`src/rtl/spi_xfer_queue_pkg.sv`:
```
// Shared definitions for the SPI transfer queue: default sizing and the
// transfer FSM state encoding.
// Ports: none (package).
package spi_xfer_queue_pkg;

   localparam int DATA_W_DEF      = 8;
   localparam int DEPTH_DEF       = 4;
   localparam int TIMEOUT_CYC_DEF = 256;

   // One transfer in flight at most: IDLE picks a byte, LAUNCH pulses start,
   // WAIT watches for done or timeout, STORE writes the reply into RX.
   typedef enum logic [1:0] {
      ST_IDLE   = 2'd0,
      ST_LAUNCH = 2'd1,
      ST_WAIT   = 2'd2,
      ST_STORE  = 2'd3
   } xfer_state_t;

endpackage

```
`src/rtl/spi_xfer_queue_sync_fifo.sv`:
```
// Purpose : register-based synchronous FIFO with count-based full/empty.
// Latency : push visible at the head (empty=0) the cycle after the push edge.
// Backpr. : push ignored when full, pop ignored when empty; caller gates on count/empty.
// Ports   : clk, reset (async active-low), push/wdata, pop/rdata, empty, count (0..DEPTH).
module spi_xfer_queue_sync_fifo
   import spi_xfer_queue_pkg::*;
#(
   parameter int DATA_W = DATA_W_DEF,
   parameter int DEPTH  = DEPTH_DEF
) (
   input  logic                   clk,
   input  logic                   reset,
   input  logic                   push,
   input  logic [DATA_W-1:0]      wdata,
   input  logic                   pop,
   output logic [DATA_W-1:0]      rdata,
   output logic                   empty,
   output logic [$clog2(DEPTH):0] count
);

   localparam int AW = $clog2(DEPTH);
   localparam int CW = $clog2(DEPTH) + 1;

   logic [DATA_W-1:0] mem [DEPTH];
   logic [AW-1:0]     wr_ptr;
   logic [AW-1:0]     rd_ptr;
   logic [CW-1:0]     cnt;
   logic              is_full;
   logic              do_push;
   logic              do_pop;

   assign is_full = (cnt == CW'(DEPTH));
   assign empty   = (cnt == '0);
   assign do_push = push & ~is_full;
   assign do_pop  = pop & ~empty;
   assign count   = cnt;
   // Head reads as zero while empty so the output is clean straight out of reset.
   assign rdata   = empty ? '0 : mem[rd_ptr];

   // DEPTH is a power of two, so the pointers wrap naturally.
   always_ff @(posedge clk or negedge reset) begin
      if (!reset) begin
         wr_ptr <= '0;
         rd_ptr <= '0;
         cnt    <= '0;
      end else begin
         if (do_push) wr_ptr <= wr_ptr + AW'(1);
         if (do_pop)  rd_ptr <= rd_ptr + AW'(1);
         case ({do_push, do_pop})
            2'b10:   cnt <= cnt + CW'(1);
            2'b01:   cnt <= cnt - CW'(1);
            default: cnt <= cnt;
         endcase
      end
   end

   // Storage needs no reset: entries are only read while counted as valid.
   always_ff @(posedge clk) begin
      if (do_push) mem[wr_ptr] <= wdata;
   end

endmodule

```
`src/rtl/spi_xfer_queue.sv`:
```
// Purpose : TX/RX byte queue in front of an SPI master; launches one transfer at a time, flags lost transfers.
// Latency : TX push edge N -> spi_start in cycle N+2; spi_done cycle M -> rx_valid cycle M+2.
// Backpr. : tx_ready drops when TX full; a full RX FIFO stalls new launches so no reply is ever dropped.
// Ports   : clk, reset (async active-low); tx_data/tx_valid/tx_ready in; rx_data/rx_valid/rx_ready out;
//           spi_start/spi_din/spi_dout/spi_done to the master; busy, tx_level, timeout_err, err_clr status.
module spi_xfer_queue
   import spi_xfer_queue_pkg::*;
#(
   parameter int DATA_W      = DATA_W_DEF,
   parameter int DEPTH       = DEPTH_DEF,
   parameter int TIMEOUT_CYC = TIMEOUT_CYC_DEF
) (
   input  logic                   clk,
   input  logic                   reset,
   input  logic [DATA_W-1:0]      tx_data,
   input  logic                   tx_valid,
   output logic                   tx_ready,
   output logic [DATA_W-1:0]      rx_data,
   output logic                   rx_valid,
   input  logic                   rx_ready,
   output logic                   spi_start,
   output logic [DATA_W-1:0]      spi_din,
   input  logic [DATA_W-1:0]      spi_dout,
   input  logic                   spi_done,
   output logic                   busy,
   output logic [$clog2(DEPTH):0] tx_level,
   output logic                   timeout_err,
   input  logic                   err_clr
);

   localparam int                LVL_W    = $clog2(DEPTH) + 1;
   localparam int                CNT_W    = $clog2(TIMEOUT_CYC);
   localparam logic [LVL_W-1:0]  LVL_FULL = LVL_W'(DEPTH);
   localparam logic [CNT_W-1:0]  CNT_LAST = CNT_W'(TIMEOUT_CYC - 1);

   xfer_state_t       state_q;
   xfer_state_t       state_d;

   logic [DATA_W-1:0] tx_head;
   logic              tx_empty;
   logic [LVL_W-1:0]  tx_count;
   logic              rx_empty;
   logic [LVL_W-1:0]  rx_count;

   logic [DATA_W-1:0] hold_q;
   logic [CNT_W-1:0]  tmo_cnt;

   logic              tx_pop;
   logic              load_din;
   logic              cnt_clr;
   logic              cnt_inc;
   logic              capture;
   logic              set_err;
   logic              rx_push;

   spi_xfer_queue_sync_fifo #(
      .DATA_W (DATA_W),
      .DEPTH  (DEPTH)
   ) u_tx_fifo (
      .clk   (clk),
      .reset (reset),
      .push  (tx_valid),
      .wdata (tx_data),
      .pop   (tx_pop),
      .rdata (tx_head),
      .empty (tx_empty),
      .count (tx_count)
   );

   spi_xfer_queue_sync_fifo #(
      .DATA_W (DATA_W),
      .DEPTH  (DEPTH)
   ) u_rx_fifo (
      .clk   (clk),
      .reset (reset),
      .push  (rx_push),
      .wdata (hold_q),
      .pop   (rx_ready),
      .rdata (rx_data),
      .empty (rx_empty),
      .count (rx_count)
   );

   assign tx_ready  = (tx_count != LVL_FULL);
   assign tx_level  = tx_count;
   assign rx_valid  = ~rx_empty;
   assign spi_start = (state_q == ST_LAUNCH);
   assign busy      = (state_q != ST_IDLE);

   always_ff @(posedge clk or negedge reset) begin
      if (!reset) state_q <= ST_IDLE;
      else        state_q <= state_d;
   end

   always_comb begin
      state_d  = state_q;
      tx_pop   = 1'b0;
      load_din = 1'b0;
      cnt_clr  = 1'b0;
      cnt_inc  = 1'b0;
      capture  = 1'b0;
      set_err  = 1'b0;
      rx_push  = 1'b0;
      case (state_q)
         ST_IDLE: begin
            // Only launch when the reply is guaranteed a slot in RX.
            if (!tx_empty && (rx_count != LVL_FULL)) begin
               tx_pop   = 1'b1;
               load_din = 1'b1;
               state_d  = ST_LAUNCH;
            end
         end
         ST_LAUNCH: begin
            cnt_clr = 1'b1;
            state_d = ST_WAIT;
         end
         ST_WAIT: begin
            // A done arriving on the very last allowed cycle still counts.
            if (spi_done) begin
               capture = 1'b1;
               state_d = ST_STORE;
            end else if (tmo_cnt == CNT_LAST) begin
               set_err = 1'b1;
               state_d = ST_IDLE;
            end else begin
               cnt_inc = 1'b1;
            end
         end
         ST_STORE: begin
            rx_push = 1'b1;
            state_d = ST_IDLE;
         end
         default: state_d = ST_IDLE;
      endcase
   end

   always_ff @(posedge clk or negedge reset) begin
      if (!reset) begin
         spi_din     <= '0;
         hold_q      <= '0;
         tmo_cnt     <= '0;
         timeout_err <= 1'b0;
      end else begin
         // spi_din holds the launched byte until the next launch.
         if (load_din) spi_din <= tx_head;
         if (capture)  hold_q  <= spi_dout;
         if (cnt_clr)      tmo_cnt <= '0;
         else if (cnt_inc) tmo_cnt <= tmo_cnt + CNT_W'(1);
         // A new timeout beats a simultaneous clear so the event is never lost.
         if (set_err)      timeout_err <= 1'b1;
         else if (err_clr) timeout_err <= 1'b0;
      end
   end

endmodule
```
`config.mk`:
```
export PLATFORM = asap7
export DESIGN_NAME = spi_xfer_queue
export DESIGN_NICKNAME = d
export VERILOG_FILES = /design/src/rtl/spi_xfer_queue_pkg.sv /design/src/rtl/spi_xfer_queue_sync_fifo.sv /design/src/rtl/spi_xfer_queue.sv
export SDC_FILE = /design/constraint.sdc
export NUM_CORES = 1
export LEC_CHECK = 0
export BUFFER_PORTS_ARGS = -buffer_cell BUFx2_ASAP7_75t_R
export CAP_MARGIN = 5
export CORE_ASPECT_RATIO = 1.5
export CORE_UTILIZATION = 45
export CORNER = BC
export CTS_CLUSTER_SIZE = 8
export DETAILED_ROUTE_END_ITERATION = 12
export GPL_ROUTABILITY_DRIVEN = 0
export PLACE_DENSITY = 0.69
export SETUP_SLACK_MARGIN = 10.0
export SLEW_MARGIN = 40
export SYNTH_ARGS = -nofsm -noshare
export SYNTH_HDL_FRONTEND = slang
export SYNTH_SLANG_ARGS = --single-unit
export TNS_END_PERCENT = 50
```
`constraint.sdc`:
```
# times in ps, capacitances in fF
create_clock -name clk -period 300 [get_ports clk]
set_input_delay 45 -clock clk [delete_from_list [all_inputs] [get_ports clk]]
set_output_delay 45 -clock clk [all_outputs]
set_load 1 [all_outputs]
```
==> results_dict.tcl, run 1 <==
set metrics [dict create \
    dpl.hpwl_mm 1.05 \
    hold_class "in -> reg" \
    setup_violations 0 \
    hold_end "hold_q[6]" \
    grt_pass1_vias 4720 \
    antenna_cells 0 \
    vias 5060 \
    dr_wl_m4_um 81 \
    ir_drop_v 0.0106 \
    ant_nets 0 \
    setup_tns_ps 0 \
    worst_slack_ps 43.3 \
    required_ps 255 \
    wl_m3_um 841 \
    start_util_pct 46.2 \
    via_per_inst 6.87 \
    yosys.cell_types.count 33 \
    io_buffers 45 \
    clock_latency_ps 50 \
    synth.avg_cell_area_sq_um 0.134 \
    numCtsBuffers 9 \
    pin_count 46 \
    area.growth.synth_to_final_pct 10.9 \
    dieWidth_um 12.5 \
    coreArea_sq_um 160 \
    worst_clock_skew_ps 4.49 \
    dr.first_iter.drc_count 107 \
    status "finished clean" \
    cp_max_fo 10 \
    cp.arrival_ps 212 \
    clock_tree.root_cell "BUFx4" \
    dp_cells 720 \
    wirelength_mm 1.44 \
    stdcell_area_sq_um 82.1 \
    path_class "reg -> out" \
    powerDensity_mw_per_mm2 33500 \
    dr.pass1.iters 4 \
    maxSlewHeadroom_pct 53.7 \
    power.leakage_nw 42.9 \
    r2r-end "u_rx_fifo.mem[1][5]" \
    yosysSeqAreaShare_pct 46.2 \
    rsz0062_at_grt "no" \
    hold_path_depth 2 \
    slew_violations 0 \
    drc 0 \
    grt_first_pass_wirelength_mm 2.29 \
    die_height_um 17.7 \
    drive_above_1_share_pct 25.5 \
    clk_pin_slew_worst_paths_ps 23 \
    timing.rr.start "u_rx_fifo.count[0]" \
    gr-total-overflow 0 \
    syn-instance-count 552 \
    ys_ff_latch 105 \
    cts_max_level 3 \
    grt_max_degree 42 \
    post_drt_wl_per_cell_um 1.95 \
    cts_tree "done" \
    fin_cells 737 \
    synth-async-reset-ratio_pct 39.0 \
    cts_setup_buffers 0 \
    worstHoldStart "spi_dout[6]" \
    synth_area_sq_um 74.0 \
    rows 57 \
    post-route-period-util_pct 85.6 \
    tightest_slew_ps 148 \
    ys_warn_count 1 \
    reg2reg_depth 4 \
    placed_cell_area_sq_um 80.1 \
    utilization_pct 51.2 \
    start_kind "flop" \
    dpl_worst_slack_ps 90.5 \
    r2r_slack_ps 84 \
    end_kind "output pin" \
    grt_usage_pct 8.05 \
    nets 640 \
    fmax_mhz 3900 \
    power.total_mw 2.75 \
    holdWs_ps 5.59 \
    finalCriticalPeriod_ps 257 \
    clockBufferDepth 2 \
    synth_flop_cell "DFFHQNx1" \
    hold_viol 0 \
    m2_length_um 479 \
    die_area_sq_um 221 \
    cts.sinks 105 \
    max-cap-violations 0 \
]
==> per-layer routing <==
| metal | global-route usage (%) | vias to the layer above | part of all wire (%) |
|---|---|---|---|
| M3 | 18.8 | 229 | 58 |
| M6 | 0 | 0 | 0 |
| M5 | 2.16 | 0 | 2.5 |
| M1 | - | 1958 | - |
| M7 | 0 | - | 0 |
| M2 | 15.9 | 2835 | 33 |
| M4 | 1.83 | 38 | 5.6 |
==> where the power goes <==
group	leakage (nW)	switching [mW]	internal, mW
Combinational	27.1	0.595	0.653
Clock	1.67	0.175	0.160
Sequential	14.1	0.243	0.927
==> how the worst max path moves through the flow <==
| stage | start | cells after the start | slack, ps | end |
|---|---|---|---|---|
| after floorplan | u_tx_fifo.count[1] | 6 | 108 | u_tx_fifo.mem[2][0] |
| after global placement | u_rx_fifo.count[0] | 4 | 92 | u_rx_fifo.mem[0][5] |
| after detailed placement | u_rx_fifo.count[0] | 4 | 91 | u_rx_fifo.mem[0][5] |
| after CTS | u_rx_fifo.rd_ptr[0] | 4 | 42 | rx_data[5] |
| after global routing | u_rx_fifo.rd_ptr[0] | 4 | 35 | rx_data[5] |
| final | u_rx_fifo.rd_ptr[0] | 4 | 43 | rx_data[5] |
==> final cells by class <==
type | count | area, sq um
clock buffers | 13 | 1.79
multi-input cells | 332 | 33.6
tie cells | 41 | 1.79
flip-flops and latches | 105 | 34.2
fillers | 833 | 78.3
clock inverters | 3 | 0.219
inverters | 79 | 3.47
well taps | 114 | 3.32
repair buffers | 50 | 3.70
==> timing repair <==
item,in CTS,in global routing
gates resized for setup,0,0
setup endpoints to repair,0,0
hold buffers,1,0
endpoints found under the hold margin,1,0
==> cells in the final DEF, fill, tap and decap left out <==
| cell | Yosys | layout |
|---|---|---|
| AND2x2 | 5 | 5 |
| AND3x1 | 64 | 64 |
| AND4x1 | 2 | 2 |
| AND4x2 | 1 | 1 |
| AND5x1 | 2 | 2 |
| AO211x2 | 1 | 1 |
| AO21x1 | 42 | 42 |
| AO221x1 | 1 | 1 |
| AO31x2 | 1 | 1 |
| AOI21x1 | 34 | 34 |
| BUFx12 | 0 | 3 |
| BUFx2 | 30 | 46 |
| BUFx3 | 4 | 4 |
| BUFx4 | 0 | 9 |
| BUFx8 | 0 | 1 |
| DFFASRHQNx1 | 41 | 41 |
| DFFHQNx1 | 64 | 64 |
| INVx1 | 78 | 78 |
| INVx2 | 1 | 1 |
| INVx3 | 0 | 3 |
| NAND2x1 | 45 | 45 |
| NAND3x1 | 1 | 1 |
| NOR2x1 | 13 | 13 |
| NOR3x1 | 2 | 2 |
| OA211x2 | 39 | 39 |
| OA21x2 | 28 | 28 |
| OAI21x1 | 5 | 5 |
| OAI22x1 | 1 | 1 |
| OR2x2 | 4 | 4 |
| OR3x1 | 12 | 12 |
| OR3x2 | 1 | 1 |
| OR4x1 | 13 | 13 |
| OR5x1 | 3 | 3 |
| TIEHIx1 | 1 | 41 |
| XNOR2x2 | 11 | 11 |
| XOR2x2 | 1 | 1 |
==> worst max-delay path, stage by stage (launching register included) <==
cell and delay, ps:
DFFASRHQNx1 64, INVx1 29, OA211x2 38, OA21x2 17, BUFx2 14
==> cells in the mapped netlist, types with 5 or more instances <==
library cell | n | area, sq um
INVx1 | 78 | 3.41
AND3x1 | 64 | 5.60
DFFHQNx1 | 64 | 18.7
NAND2x1 | 45 | 3.94
AO21x1 | 42 | 3.67
DFFASRHQNx1 | 41 | 15.5
OA211x2 | 39 | 4.55
AOI21x1 | 34 | 3.97
BUFx2 | 30 | 2.19
OA21x2 | 28 | 2.86
NOR2x1 | 13 | 1.14
OR4x1 | 13 | 1.33
OR3x1 | 12 | 1.05
XNOR2x2 | 11 | 1.76
AND2x2 | 5 | 0.437
OAI21x1 | 5 | 0.583
==> kinds of logic after synthesis <==
family | Yosys count | share of synthesized area (%)
xor gates and xnor gates | 12 | 2.60
and+or+nand+nor | 168 | 20.7
AOI/OAI and AO/OA | 152 | 22.1
DFF | 105 | 46.2
buffers and inverters | 114 | 8.31
other | 1 | 0.0591
==> registers in the layout, indices dropped and copies added (netlist names) <==
register          cells
u_rx_fifo.mem        32
u_tx_fifo.mem        32
hold_q                8
spi_din               8
tmo_cnt               8
u_rx_fifo.count       3
u_tx_fifo.count       3
state_q               2
u_rx_fifo.rd_ptr      2
u_rx_fifo.wr_ptr      2
u_tx_fifo.rd_ptr      2
u_tx_fifo.wr_ptr      2
timeout_err           1
Power figures use the tool's default switching activity.
==> run 2, diff against run 1 <==
--- a/config.mk
+++ b/config.mk
@@ -5,7 +5,7 @@
 export SDC_FILE = /design/constraint.sdc
 export NUM_CORES = 1
 export LEC_CHECK = 0
-export BUFFER_PORTS_ARGS = -buffer_cell BUFx2_ASAP7_75t_R
+export BUFFER_PORTS_ARGS = -buffer_cell BUFx4_ASAP7_75t_R
 export CAP_MARGIN = 5
 export CORE_ASPECT_RATIO = 1.5
 export CORE_UTILIZATION = 45
==> constraint.sdc (replaced) <==
# times in ps, capacitances in fF
create_clock -name clk -period 300 [get_ports clk]
set_input_delay 45 -clock clk [delete_from_list [all_inputs] [get_ports clk]]
set_output_delay 45 -clock clk [all_outputs]
set_load 10 [all_outputs]
==> run 2 against run 1 <==
  * Sequential power barely moved
  * Clock-buffer cell count is 2 lower
  * First-iteration DRC count rose by 41%
  * Via count down 0.43%
  * Sequential share of layout area fell by 0.52 points
  * Combinational power grew 25%
  * Non-clock buffer count did not move
  * Worst hold slack got worse by 3.5 ps
  * Design area is 1.3% higher
  * Critical path depth down 1
  * Die area stayed put
  * Fmax decreased by 4.0%
  * Largest power group unchanged
==> results_dict.tcl, run 2 (same netlist as run 1, synthesis figures left out) <==
set metrics [dict create \
    drc 0 \
    start_kind "flop" \
    vias 5038 \
    rsz0062_at_grt "no" \
    area.growth.synth_to_final_pct 12.3 \
    dpl.hpwl_mm 1.06 \
    numCtsBuffers 9 \
    die_height_um 17.7 \
    final_cell_mix "INVx1, AND3x1, DFFHQNx1" \
    cp_max_fo 11 \
    hold_viol 0 \
    utilization_pct 51.9 \
    io_buffers 45 \
    nets 640 \
    dr.pass1.iters 4 \
    grt_usage_pct 7.98 \
    antenna_cells 0 \
    tightest_slew_ps 111 \
    multiInputGateArea_sq_um 33.6 \
    rows 57 \
    reg_top3 "u_rx_fifo.mem: 32 flops, u_tx_fifo.mem: 32 flops" \
    required_ps 255 \
    coreArea_sq_um 160 \
    wirelength_mm 1.42 \
    power.leakage_nw 44.1 \
    via_per_inst 6.84 \
    pin_count 46 \
    final_common_cell "INVx1" \
    worst_slack_ps 32.6 \
    fmax_mhz 3740 \
    clockBufferDepth 2 \
    die_area_sq_um 221 \
    fin_cells 737 \
    hold_class "in -> async" \
    ir_drop_v 0.0165 \
    finalCriticalPeriod_ps 267 \
    regArea_sq_um 34.2 \
    max-cap-violations 0 \
    powerDensity_mw_per_mm2 36300 \
    grt_pass1_vias 4788 \
    post_drt_wl_per_cell_um 1.93 \
    dr.first_iter.drc_count 151 \
    status "finished clean" \
    setup_violations 0 \
    dp_cells 720 \
    gr-total-overflow 0 \
    cts.sinks 105 \
    maxSlewHeadroom_pct 65.2 \
    worst_clock_skew_ps 3.69 \
    clock_latency_ps 50 \
    slew_violations 0 \
    cts_tree "done" \
    post-route-period-util_pct 89.1 \
    cts_max_level 3 \
    grt_first_pass_wirelength_mm 2.30 \
    ctsResizeCount 0 \
    setup_tns_ps 0 \
    path_class "reg -> out" \
    end_kind "output pin" \
    holdWs_ps 2.06 \
    dpl_worst_slack_ps 89.6 \
    cp.arrival_ps 222 \
    drive_above_1_share_pct 25.5 \
    nFillCells 832 \
    dieWidth_um 12.5 \
    clock_tree.root_cell "BUFx4" \
    clk_pin_slew_worst_paths_ps 23 \
    ant_nets 0 \
    grt_max_degree 42 \
    start_util_pct 46.2 \
]
run 2: changes by cell type in the layout (fill, tap and decap cells not counted), sizes merged:
cell | previous run | this run
BUF | 63 | 61
INV | 82 | 84
run 2: worst max-delay path: stages, from the launching register on:
cell and delay [ps]:
DFFASRHQNx1 73, NAND3x1 47, OA21x2 23, BUFx4 25
run 2: where the power goes:
group,internal (mW),leakage (nW),switching (mW)
sequential,0.927,14.1,0.228
clock,0.114,1.35,0.184
combinational,0.711,28.7,0.854
run 2: path summary, 6_finish.rpt:
kind | slack [ps] | depth (start not counted) | end | startpoint
worst max register to register | 85 | 4 | u_rx_fifo.mem[1][1] | u_rx_fifo.count[0]
max in group asynchronous | 267 | 1 | tmo_cnt[0] | reset
worst min register to register | 37 | 1 | u_rx_fifo.mem[3][7] | u_rx_fifo.mem[3][7]
worst min-delay path | 2 | 1 | spi_din[2] | reset
min in group clk | 11 | 2 | hold_q[7] | spi_dout[7]
worst max-delay path | 33 | 3 | rx_data[0] | u_rx_fifo.count[2]
run 2: per-stage QoR:
stage	power [mW]	area, sq um
finish	3.02	83.2
global route	3.11	83.2
CTS	3.02	83.1
detailed placement	2.74	81.4
global placement	2.72	81.4
floorplan	2.51	75.8
run 2: layout make-up:
type	count	share of cell area, %
inverter	79	4.17
sequential	105	41.1
multi-input combinational	332	40.4
tie	41	2.16
clock inverter	5	0.561
tap	114	4.00
timing repair buffer	50	6.03
clock buffer	11	1.52
run 2: timing repair:
item                                    CTS  global route
setup buffers                             0             0
hold buffers                              0             1
endpoints found under the hold margin     0             1
endpoints found under the setup margin    0             0
run 2: routing by layer:
metal,vias up,GRT usage (%),routed length [um]
M7,-,0,0
M6,0,0,0
M5,0,2.76,50
M4,45,1.57,84
M3,220,18.1,804
M2,2815,16.0,480
M1,1958,-,-
==> run 3, diff against run 2 <==
--- a/config.mk
+++ b/config.mk
@@ -8,12 +8,12 @@
 export BUFFER_PORTS_ARGS = -buffer_cell BUFx4_ASAP7_75t_R
 export CAP_MARGIN = 5
 export CORE_ASPECT_RATIO = 1.5
-export CORE_UTILIZATION = 45
+export CORE_UTILIZATION = 50
 export CORNER = BC
-export CTS_CLUSTER_SIZE = 8
+export CTS_CLUSTER_SIZE = 28
 export DETAILED_ROUTE_END_ITERATION = 12
 export GPL_ROUTABILITY_DRIVEN = 0
-export PLACE_DENSITY = 0.69
+export PLACE_DENSITY = 0.7
 export SETUP_SLACK_MARGIN = 10.0
 export SLEW_MARGIN = 40
 export SYNTH_ARGS = -nofsm -noshare
==> run 3 against run 2 <==
  * Design area about the same
  * Sequential share of layout area is essentially flat
  * Critical path depth increased by 1
  * Total power increased by 0.93%
  * Non-clock buffer count unchanged
  * Clock-buffer cell count grew 5
  * Global-route usage increased by 1.0 points
  * Combinational power hardly changed
  * Sequential cell count unchanged
  * Critical endpoint is now rx_data[6]
  * Largest power group unchanged
  * Setup slack improved by 1.8 ps
  * Final cell count down 0.81%
==> results_dict.tcl, run 3 (same netlist as run 1, synthesis figures left out) <==
set metrics [dict create \
    maxSlewHeadroom_pct 63.3 \
    reg_top3 "u_rx_fifo.mem: 32 flops, u_tx_fifo.mem: 32 flops" \
    worst_clock_skew_ps 3.02 \
    start_kind "flop" \
    pin_count 46 \
    drc 0 \
    grt_max_degree 42 \
    die_height_um 16.9 \
    post_drt_wl_per_cell_um 1.94 \
    hold_class "in -> async" \
    stdcell_area_sq_um 83.2 \
    grt_first_pass_wirelength_mm 2.28 \
    area.growth.synth_to_final_pct 12.4 \
    numCtsBuffers 9 \
    dieWidth_um 11.9 \
    power.leakage_nw 44.3 \
    slowest_stage "DFFASRHQNx1" \
    final_cell_mix "INVx1, AND3x1, DFFHQNx1" \
    fmax_mhz 3770 \
    dpl_worst_slack_ps 90.2 \
    hold_viol 0 \
    grt_pass1_vias 4738 \
    via_per_inst 6.72 \
    setup_tns_ps 0 \
    nets 640 \
    powerDensity_mw_per_mm2 36600 \
    tightest_slew_ps 117 \
    cp_max_fo 10 \
    dpl.hpwl_mm 1.07 \
    cpPeakStageDelay_ps 63 \
    gr-total-overflow 0 \
    clockBufferDepth 2 \
    start_util_pct 51.4 \
    io_buffers 45 \
    rows 54 \
    power_frac_comb_pct 50.5 \
    worst_slack_ps 34.4 \
    clock_latency_ps 49 \
    cellInternalPower_mw 1.79 \
    cts.sinks 105 \
    power.total_mw 3.05 \
    wirelength_mm 1.42 \
    dr.first_iter.drc_count 132 \
    required_ps 255 \
    switching_share_pct 41.2 \
    clock_tree.root_cell "BUFx4" \
    post-route-period-util_pct 88.5 \
    ir_drop_v 0.0130 \
    final_common_cell "INVx1" \
    cts_setup_buffers 0 \
    cts_max_level 3 \
    antenna_cells 0 \
    path_cells "INVx1 > OA211x2 > OA21x2 > BUFx4" \
    path_class "reg -> out" \
    clk_pin_slew_worst_paths_ps 21 \
    ctsResizeCount 0 \
    nFillCells 770 \
    status "finished clean" \
    slew_violations 0 \
    holdWs_ps 4.34 \
    max-cap-violations 0 \
    ant_nets 0 \
    vias 4909 \
    drive_above_1_share_pct 25.5 \
    end_kind "output pin" \
    finalCriticalPeriod_ps 266 \
    dr.pass1.iters 4 \
    cts_tree "done" \
    die_area_sq_um 202 \
    grt_usage_pct 9.03 \
    p_clk_share_pct 10.5 \
    rsz0062_at_grt "no" \
    cp.arrival_ps 221 \
    p_seq_share_pct 39.0 \
    setup_violations 0 \
    placed_cell_area_sq_um 81.2 \
    power_switching_mw 1.25 \
    coreArea_sq_um 144 \
]
run 3: cell types whose count changed in the layout (fill, tap and decap cells not counted):
| cell | before | now |
|---|---|---|
| INVx5 | 2 | 0 |
| BUFx4f | 0 | 4 |
| BUFx2 | 1 | 2 |
| BUFx8 | 2 | 0 |
| INVx4 | 3 | 0 |
| BUFx12 | 0 | 2 |
run 3: worst max-delay path, delay by kind of cell (launching register included):
family                 cells  cell delay (ps)
flip-flops                 1               63
AO/OA/AOI/OAI              2               54
buffers and inverters      2               52
run 3: per-layer routing:
metal	share of wire [%]	vias to the layer above	track usage [%]	wire, um
M1	-	1958	-	-
M5	3.4	0	3.23	48
M4	6.1	37	1.93	86
M3	59	204	21.4	832
M2	32	2710	16.6	450
M7	0	-	0	0
M6	0	0	0	0
run 3: final cells by class:
class | count | area, sq um | area share [%]
clock buffers | 16 | 1.92 | 2.31
inverters | 79 | 3.47 | 4.17
multi-input cells | 332 | 33.6 | 40.4
flip-flops and latches | 105 | 34.2 | 41.1
well taps | 108 | 3.15 | 3.79
tie cells | 41 | 1.79 | 2.16
repair buffers | 50 | 5.02 | 6.03
run 3: final timing paths:
kind                                startpoint             endpoint  slack (ps)  depth (start not counted)
min                                      reset            hold_q[6]           4                          1
min in group clk                   spi_dout[2]            hold_q[2]          12                          2
min reg2reg                u_rx_fifo.mem[2][0]  u_rx_fifo.mem[2][0]          37                          1
max                        u_rx_fifo.rd_ptr[0]           rx_data[6]          34                          4
max reg2reg                 u_rx_fifo.count[0]  u_rx_fifo.mem[1][5]          87                          4
max in group asynchronous                reset  u_tx_fifo.wr_ptr[0]         269                          1
run 3: metrics by stage:
stage / std cells / util [%]
after floorplan: 592 / -
after global placement: 714 / 56.4
after detailed placement: 714 / 56.4
after CTS: 730 / 57.7
after global routing: 731 / 57.7
final: 731 / 57.7
run 3: what timing repair did:
item | CTS | global route
endpoints found under the hold margin | 0 | 1
setup endpoints to repair | 0 | 0
hold buffers | 0 | 1
run 3: power by group through the flow:
stage | logic, mW | registers (mW) | clock network, mW
6_report | 1.54 | 1.19 | 0.320
3_5_place_dp | 1.53 | 1.21 | 0
4_1_cts | 1.54 | 1.19 | 0.324
2_1_floorplan | 1.40 | 1.11 | 0
3_3_place_gp | 1.52 | 1.21 | 0
5_1_grt | 1.60 | 1.20 | 0.339
